==> config.mk <==
export PLATFORM = asap7
export DESIGN_NAME = uart_cmd_assembler
export DESIGN_NICKNAME = d
export VERILOG_FILES = /design/src/rtl/uart_cmd_assembler.sv
export SDC_FILE = /design/constraint.sdc
export NUM_CORES = 1
export LEC_CHECK = 0
export BUFFER_PORTS_ARGS = -buffer_cell BUFx2_ASAP7_75t_R
export CORE_UTILIZATION = 55
export CORNER = BC
export CTS_CLUSTER_SIZE = 10
export DETAILED_ROUTE_END_ITERATION = 8
export PLACE_DENSITY = 0.82
export REMOVE_ABC_BUFFERS = 1
export SKIP_CTS_REPAIR_TIMING = 1
export SYNTH_ARGS = -nofsm -noshare
export SYNTH_HDL_FRONTEND = slang
export SYNTH_SLANG_ARGS = --single-unit
==> constraint.sdc <==
# times in ps, capacitances in fF
create_clock -name clk -period 300 [get_ports clk]
set_clock_uncertainty 20 [all_clocks]
set_input_delay 30 -clock clk [delete_from_list [all_inputs] [get_ports clk]]
set_output_delay 30 -clock clk [all_outputs]
set_load 3 [all_outputs]
==> src/rtl/uart_cmd_assembler.sv <==
// Pairs bytes from the UART receiver into 16-bit commands (high byte first).
// A partial command is dropped if its low byte does not arrive within TIMEOUT_CLKS.
module uart_cmd_assembler #(
  parameter int TIMEOUT_CLKS = 52080,
  parameter int TMR_W        = 16
) (
  input  logic        clk,
  input  logic        rst,
  input  logic        byte_rdy,
  input  logic [7:0]  rx_data,
  output logic        clr_byte_rdy,
  output logic [15:0] cmd,
  output logic        cmd_rdy,
  input  logic        clr_cmd_rdy,
  output logic        overrun,
  output logic        timeout_err
);

  typedef enum logic {
    IDLE,
    WAIT_LO
  } state_t;

  localparam logic [TMR_W-1:0] TMR_LAST = TMR_W'(TIMEOUT_CLKS - 1);

  state_t           state, state_d;
  logic [TMR_W-1:0] timer, timer_d;
  logic [7:0]       hi_byte, hi_d;
  logic             complete;
  logic             timeout;

  // Every byte is taken in the cycle it is offered; the receiver drops rdy at the next edge.
  assign clr_byte_rdy = byte_rdy && !rst;

  always_comb begin
    // NOTE: every signal gets a default first so no path leaves it unassigned (no latch).
    state_d  = state;
    timer_d  = timer;
    hi_d     = hi_byte;
    complete = 1'b0;
    timeout  = 1'b0;
    unique case (state)
      IDLE: begin
        if (byte_rdy) begin
          hi_d    = rx_data;
          timer_d = '0;
          state_d = WAIT_LO;
        end
      end
      WAIT_LO: begin
        if (timer != '1) timer_d = timer + TMR_W'(1);
        // A byte arriving on the timeout cycle still completes the command.
        if (byte_rdy) begin
          complete = 1'b1;
          state_d  = IDLE;
        end else if (timer == TMR_LAST) begin
          timeout = 1'b1;
          state_d = IDLE;
        end
      end
      default: state_d = IDLE;
    endcase
  end

  always_ff @(posedge clk) begin
    // NOTE: sequential state uses non-blocking assignments so every register samples pre-edge values.
    if (rst) begin
      state       <= IDLE;
      timer       <= '0;
      hi_byte     <= '0;
      cmd         <= '0;
      cmd_rdy     <= 1'b0;
      overrun     <= 1'b0;
      timeout_err <= 1'b0;
    end else begin
      state       <= state_d;
      timer       <= timer_d;
      hi_byte     <= hi_d;
      timeout_err <= timeout;

      // A command completing while the consumer acknowledges replaces the old one.
      if (complete && (!cmd_rdy || clr_cmd_rdy)) begin
        cmd     <= {hi_byte, rx_data};
        cmd_rdy <= 1'b1;
      end else if (clr_cmd_rdy) begin
        cmd_rdy <= 1'b0;
      end

      if (clr_cmd_rdy) overrun <= 1'b0;
      else if (complete && cmd_rdy) overrun <= 1'b1;
    end
  end

endmodule

==> metrics.yaml, run 1 <==
clk_latency_ps: 40
cts_tree: "built"
synth_seq_cells: 44
critPathArrivalTime_ps: 270
io_pins: 32
p_per_area_nw_per_um2: 11700
p_seq_frac: 0.575
wl_m4_um: 47
netlist_area_um2: 30.3
dp_hpwl_um: 356
cts.sinks: 44
wirelength_m2_um: 197
synth_comb_area_leader: "simple AND/OR/NAND/NOR gates"
die_x_um: 9.42
leakagePower_nw: 21.8
clock_path_buffers: 2
r2r_slack_ps: 45
worst-path-stages: 5
period_share: 0.851
cts_root_buf: "BUFx2"
grt_pass1_vias: 1902
ys.warnings.count: 1
p_comb_frac: 0.156
synth_cells: 234
rsz0062_at_grt: "false"
finalInstanceArea_um2: 35.4
relSlewSlack: 0.588
finalSetupViolations: 0
routed_via_density: 6.48
fp-row-count: 27
startpoint: "timer[4]$_SDFFE_PP0P_"
p_switching_w: 0.000116
grt_max_degree: 25
p_clk_frac: 0.269
synth_compound_area_frac: 0.229
reg2reg_to: "timer[1]$_SDFFE_PP0P_"
area_growth_pct: 16.9
fmax_mhz: 3920
globalplace.congestion: 0.506
grt_usage: 0.0679
synth.distinct_cells: 29
synthSimpleGateAreaFrac: 0.255
critical_path.cell_chain: "OR5x1 -> OR4x2 -> NAND2x1 -> OA21x2 -> OA21x2"
antenna_cells: 0
firstDrtPassIters: 3
die_area_um2: 88.7
avgSynthCellArea_um2: 0.129
rr_worst_depth: 5
fillers: 281
crit_type: "reg -> reg"
crit_path_max_incr_delay_ps: 52
multi_input_area_um2: 14.7
wl_m3_um: 236
vdd_drop_max_uv: 2840
wire_per_inst_um: 1.47
sw_frac_of_total: 0.280
drc: 0
grt_pass1_wl_um: 799
intPower_w: 0.000298
path_max_fanout: 13
status: "finished clean"
initial_utilization: 0.565
slew_violations: 0
numCtsBuffers: 5
clk_pin_slew_ps: 30
yosys.area_share.adder: 0
cpMaxStageDelayCell: "DFFHQNx1"
synth-main-ff-cell: "DFFHQNx1"
drive_gt1_frac: 0.430
cp-start-kind: "flip-flop"
synthXorXnorAreaFrac: 0
cp.required_ps: 315
cp_num_buf_inv: 0
async_reset_ff_frac: 0
portBuffers: 31
drt_iter0_markers: 23
grt.overflow.total: 0
seqCellArea_um2: 12.8
yosysSeqAreaShare: 0.424
drt_wl_total_um: 496
tightest_slew_ps: 132
cpMostUsedCell: "OA21x2"
antenna_left: 0
cap_viol_max_count: 0
coreArea_um2: 53.5
crit_family: "simple AND/OR/NAND/NOR gates"
setup.worst_path.end_class: "flip-flop"
place_area_um2: 33.0
final_hold_viol_count: 0
timing.rr.start: "timer[4]$_SDFFE_PP0P_"
dr_total_vias: 2189
fin_setup_tns_ps: 0
hp-class: "in -> reg"
crit_end: "timer[1]$_SDFFE_PP0P_"
fin_nets: 295
period_minus_slack_ps: 255
fp.dieH_um: 9.42
cts_htree_levels: 2
-- power by group through the flow --
| stage | sequential (W) | combinational (W) | clock (W) |
|---|---|---|---|
| 2_1_floorplan | 0.000246 | 0.0000418 | 0 |
| 3_3_place_gp | 0.000247 | 0.0000580 | 0 |
| 3_5_place_dp | 0.000247 | 0.0000582 | 0 |
| 4_1_cts | 0.000238 | 0.0000584 | 0.000114 |
| 5_1_grt | 0.000239 | 0.0000674 | 0.000119 |
| 6_report | 0.000238 | 0.0000645 | 0.000112 |
-- cells in the mapped netlist (all sizes together), types with 2 or more instances --
cell type | count | area share
DFFHQN | 44 | 0.42
INV | 31 | 0.045
OA211 | 27 | 0.10
NAND2 | 22 | 0.066
BUF | 16 | 0.047
OR2 | 13 | 0.038
OR3 | 13 | 0.039
OR4 | 11 | 0.038
AO21 | 8 | 0.023
AOI21 | 8 | 0.031
OAI21 | 8 | 0.031
NOR2 | 7 | 0.020
OA21 | 7 | 0.024
AND2 | 5 | 0.014
AND3 | 4 | 0.012
AND4 | 2 | 0.0072
NAND3 | 2 | 0.011
OR5 | 2 | 0.0077
-- layer usage --
metal | share of wire | up-vias | track usage
M1 | - | 899 | -
M2 | 0.40 | 1146 | 0.164
M3 | 0.48 | 126 | 0.128
M4 | 0.095 | 18 | 0.0233
M5 | 0.028 | 0 | 0.0146
M6 | 0 | 0 | 0
M7 | 0 | - | 0
-- state kept, by name, indices dropped and copies added (netlist names) --
register     cells
overrun          1
timeout_err      1
cmd             16
hi_byte          8
state            1
cmd_rdy          1
timer           16
-- layout make-up --
cell class                      instances  area share
Multi-Input combinational cell        143       0.414
Timing Repair Buffer                   58       0.121
Sequential cell                        44       0.363
Tap cell                               54      0.0445
Inverter                               31      0.0384
Clock buffer                            6      0.0136
Clock inverter                          2     0.00495
-- cell families after synthesis --
group,count (synthesis)
simple gates,82
compound gates,61
buf+inv,47
flops,44
-- how the worst min path moves through the flow --
stage / start / to / depth (start not counted)
after floorplan: rst / state$_SDFF_PP0_ / 1
after global placement: timer[15]$_SDFFE_PP0P_ / timer[15]$_SDFFE_PP0P_ / 1
after detailed placement: timer[15]$_SDFFE_PP0P_ / timer[15]$_SDFFE_PP0P_ / 1
after CTS: clr_cmd_rdy / overrun$_SDFFE_PP0P_ / 3
after global routing: byte_rdy / timeout_err$_SDFF_PP0_ / 4
final: byte_rdy / timeout_err$_SDFF_PP0_ / 4
-- layout by cell type (no fill, tap or decap) --
master	synthesis	final
OR2x2	13	13
OR4x1	10	10
AND5x1	1	1
AOI221x1	1	1
BUFx3	1	4
NAND3x1	2	2
OR3x4	1	1
AOI21x1	8	8
OR5x1	2	2
OAI21x1	8	8
AOI211x1	1	1
INVx5	0	1
AND4x1	1	1
AO32x1	1	1
OA21x2	7	7
AO21x1	8	8
INVx1	31	31
BUFx4f	2	1
NOR2x1	7	7
NAND2x2	1	1
NAND2x1	21	21
OA211x2	27	27
BUFx2	11	59
AND4x2	1	1
OR4x2	1	1
OR3x1	12	12
AND3x1	4	4
AND2x2	5	5
INVx3	0	1
DFFHQNx1	44	44
-- worst reg2reg max path, stage delays in order, from the launching register on --
cell,delay [ps]
DFFHQNx1,52
OR5x1,52
OR4x2,44
NAND2x1,39
OA21x2,29
OA21x2,16
-- per-stage QoR --
step / hold slack, ps / setup slack [ps] / cells / utilization / total power (W)
after detailed placement: 24.0 / 45.3 / 307 / 0.617 / 0.000305
after global placement: 23.3 / 48.2 / 307 / 0.617 / 0.000305
final: 4.54 / 44.6 / 338 / 0.660 / 0.000414
after global routing: 4.25 / 40.4 / 338 / 0.660 / 0.000426
after CTS: -20.3 / 47.8 / 315 / 0.629 / 0.000411
after floorplan: 4.73 / 51.5 / 218 / - / 0.000288
Note: power is estimated with default switching activity, not from simulation.
==> run 2, diff against run 1 <==
--- a/config.mk
+++ b/config.mk
@@ -9,5 +9,4 @@
 export CORE_UTILIZATION = 55
 export CORNER = BC
-export CTS_CLUSTER_SIZE = 10
 export DETAILED_ROUTE_END_ITERATION = 8
 export PLACE_DENSITY = 0.82
==> constraint.sdc (replaced) <==
# times in ps, capacitances in fF
create_clock -name clk -period 235 [get_ports clk]
set_clock_uncertainty 20 [all_clocks]
set_input_delay 23.5 -clock clk [delete_from_list [all_inputs] [get_ports clk]]
set_output_delay 23.5 -clock clk [all_outputs]
set_load 10 [all_outputs]
==> metrics.yaml, run 2 (synthesized netlist as in run 1, its figures left out) <==
cts_root_buf: "BUFx2"
grt_pass1_vias: 1993
cts.sinks: 44
wirelength_m2_um: 204
timing.rr.start: "timer[3]$_SDFFE_PP0P_"
portBuffers: 31
cts_tree: "built"
globalplace.congestion: 0.514
grt_usage: 0.0737
antenna_cells: 0
reg2reg_to: "timer[12]$_SDFFE_PP0P_"
vdd_drop_max_uv: 3030
startpoint: "timer[3]$_SDFFE_PP0P_"
cpMostUsedCell: "OR3x1"
routed_via_density: 6.21
wl_m4_um: 45
drc: 0
reg_top3: "cmd (16), timer (16), hi_byte (8)"
dp_hpwl_um: 404
rsz0062_at_grt: "false"
critical_path.cell_chain: "OR5x1 -> BUFx3 -> OR3x1 -> OR3x1 -> OR3x1 -> AOI21x1"
drt_wl_total_um: 546
area_growth_pct: 23.0
relSlewSlack: 0.838
initial_utilization: 0.565
drive_gt1_frac: 0.469
hp-class: "in -> reg"
die_x_um: 9.42
dr_total_vias: 2230
r2r_slack_ps: 8
grt_max_degree: 27
crit_type: "reg -> reg"
wire_per_inst_um: 1.52
fp-row-count: 27
fmax_mhz: 4410
coreArea_um2: 53.5
clock_path_buffers: 2
finalSetupViolations: 0
grt_pass1_wl_um: 850
hold_start: "rx_data[1]"
cp-start-kind: "flip-flop"
cap_viol_max_count: 0
fillers: 281
final_common_cell: "BUFx2"
tightest_slew_ps: 51.9
cpMaxStageDelayCell: "DFFHQNx1"
clk_pin_slew_ps: 32
p_per_area_nw_per_um2: 14800
grt.overflow.total: 0
top_layer: "M5"
crit_path_max_incr_delay_ps: 44
cp.required_ps: 246
clk_latency_ps: 41
leakagePower_nw: 24.6
period_share: 0.964
wl_m3_um: 282
power_w: 0.000552
rr_worst_depth: 6
io_pins: 32
period_minus_slack_ps: 227
antenna_left: 0
cts_htree_levels: 2
slew_violations: 0
hold_path_end: "hi_byte[1]$_SDFFE_PP0P_"
firstDrtPassIters: 3
status: "finished clean"
dp_cells: 326
final_hold_viol_count: 0
min_path_cells: 4
layout_common_cells: "BUFx2, DFFHQNx1, INVx1, OA211x2, BUFx3"
finalNonFillerCells: 359
die_area_um2: 88.7
fp.dieH_um: 9.42
path_max_fanout: 6
critPathArrivalTime_ps: 237
drt_iter0_markers: 44
fin_nets: 316
numCtsBuffers: 5
setup.worst_path.end_class: "flip-flop"
==> run 2: power by group <==
group	total, W	internal, W	switching, W
clock network	0.000142	0.0000455	0.0000970
registers	0.000303	0.000296	0.00000688
logic	0.000106	0.0000432	0.0000631
==> run 2: area by class of cell <==
type                            instances  area (um^2)  area share
Multi-Input combinational cell        143         14.7       0.394
Sequential cell                        44         12.8       0.345
Timing Repair Buffer                   79         6.15       0.165
Tap cell                               54         1.57      0.0423
Inverter                               31         1.36      0.0364
Clock buffer                            6        0.481      0.0129
Clock inverter                          2        0.175     0.00470
==> run 2: worst max-delay path by stage <==
stage	end	slack, ps	cells after the start
global placement	timer[13]$_SDFFE_PP0P_	14	6
CTS	timer[12]$_SDFFE_PP0P_	7	6
finish	timer[12]$_SDFFE_PP0P_	8	6
floorplan	cmd[10]$_SDFFE_PP0P_	-14	5
detailed placement	timer[13]$_SDFFE_PP0P_	10	6
global route	timer[10]$_SDFFE_PP0P_	4	6
==> run 2: critical path: cells and delay by family, from the launching register on <==
kind / cells / cell delay (ps)
and+or+nand+nor: 4 / 124
DFF: 1 / 44
buffers and inverters: 1 / 19
AOI/OAI and AO/OA: 1 / 9
==> run 2: layer usage <==
layer	global-route usage	up-vias
M3	0.154	109
M2	0.159	1157
M5	0.0200	0
M6	0	0
M7	0	-
M1	-	941
M4	0.0233	23
==> run 2: per-stage QoR <==
stage | setup TNS [ps] | setup slack [ps] | utilization | hold WS, ps | instance area (um^2)
after floorplan | -222 | -13.5 | - | -1.77 | 28.8
after global placement | 0 | 13.8 | 0.649 | 19.8 | 34.7
after detailed placement | 0 | 9.66 | 0.649 | 20.7 | 34.7
after CTS | 0 | 7.22 | 0.661 | -26.7 | 35.4
after global routing | 0 | 3.56 | 0.695 | 3.58 | 37.2
final | 0 | 8.39 | 0.695 | 4.92 | 37.2
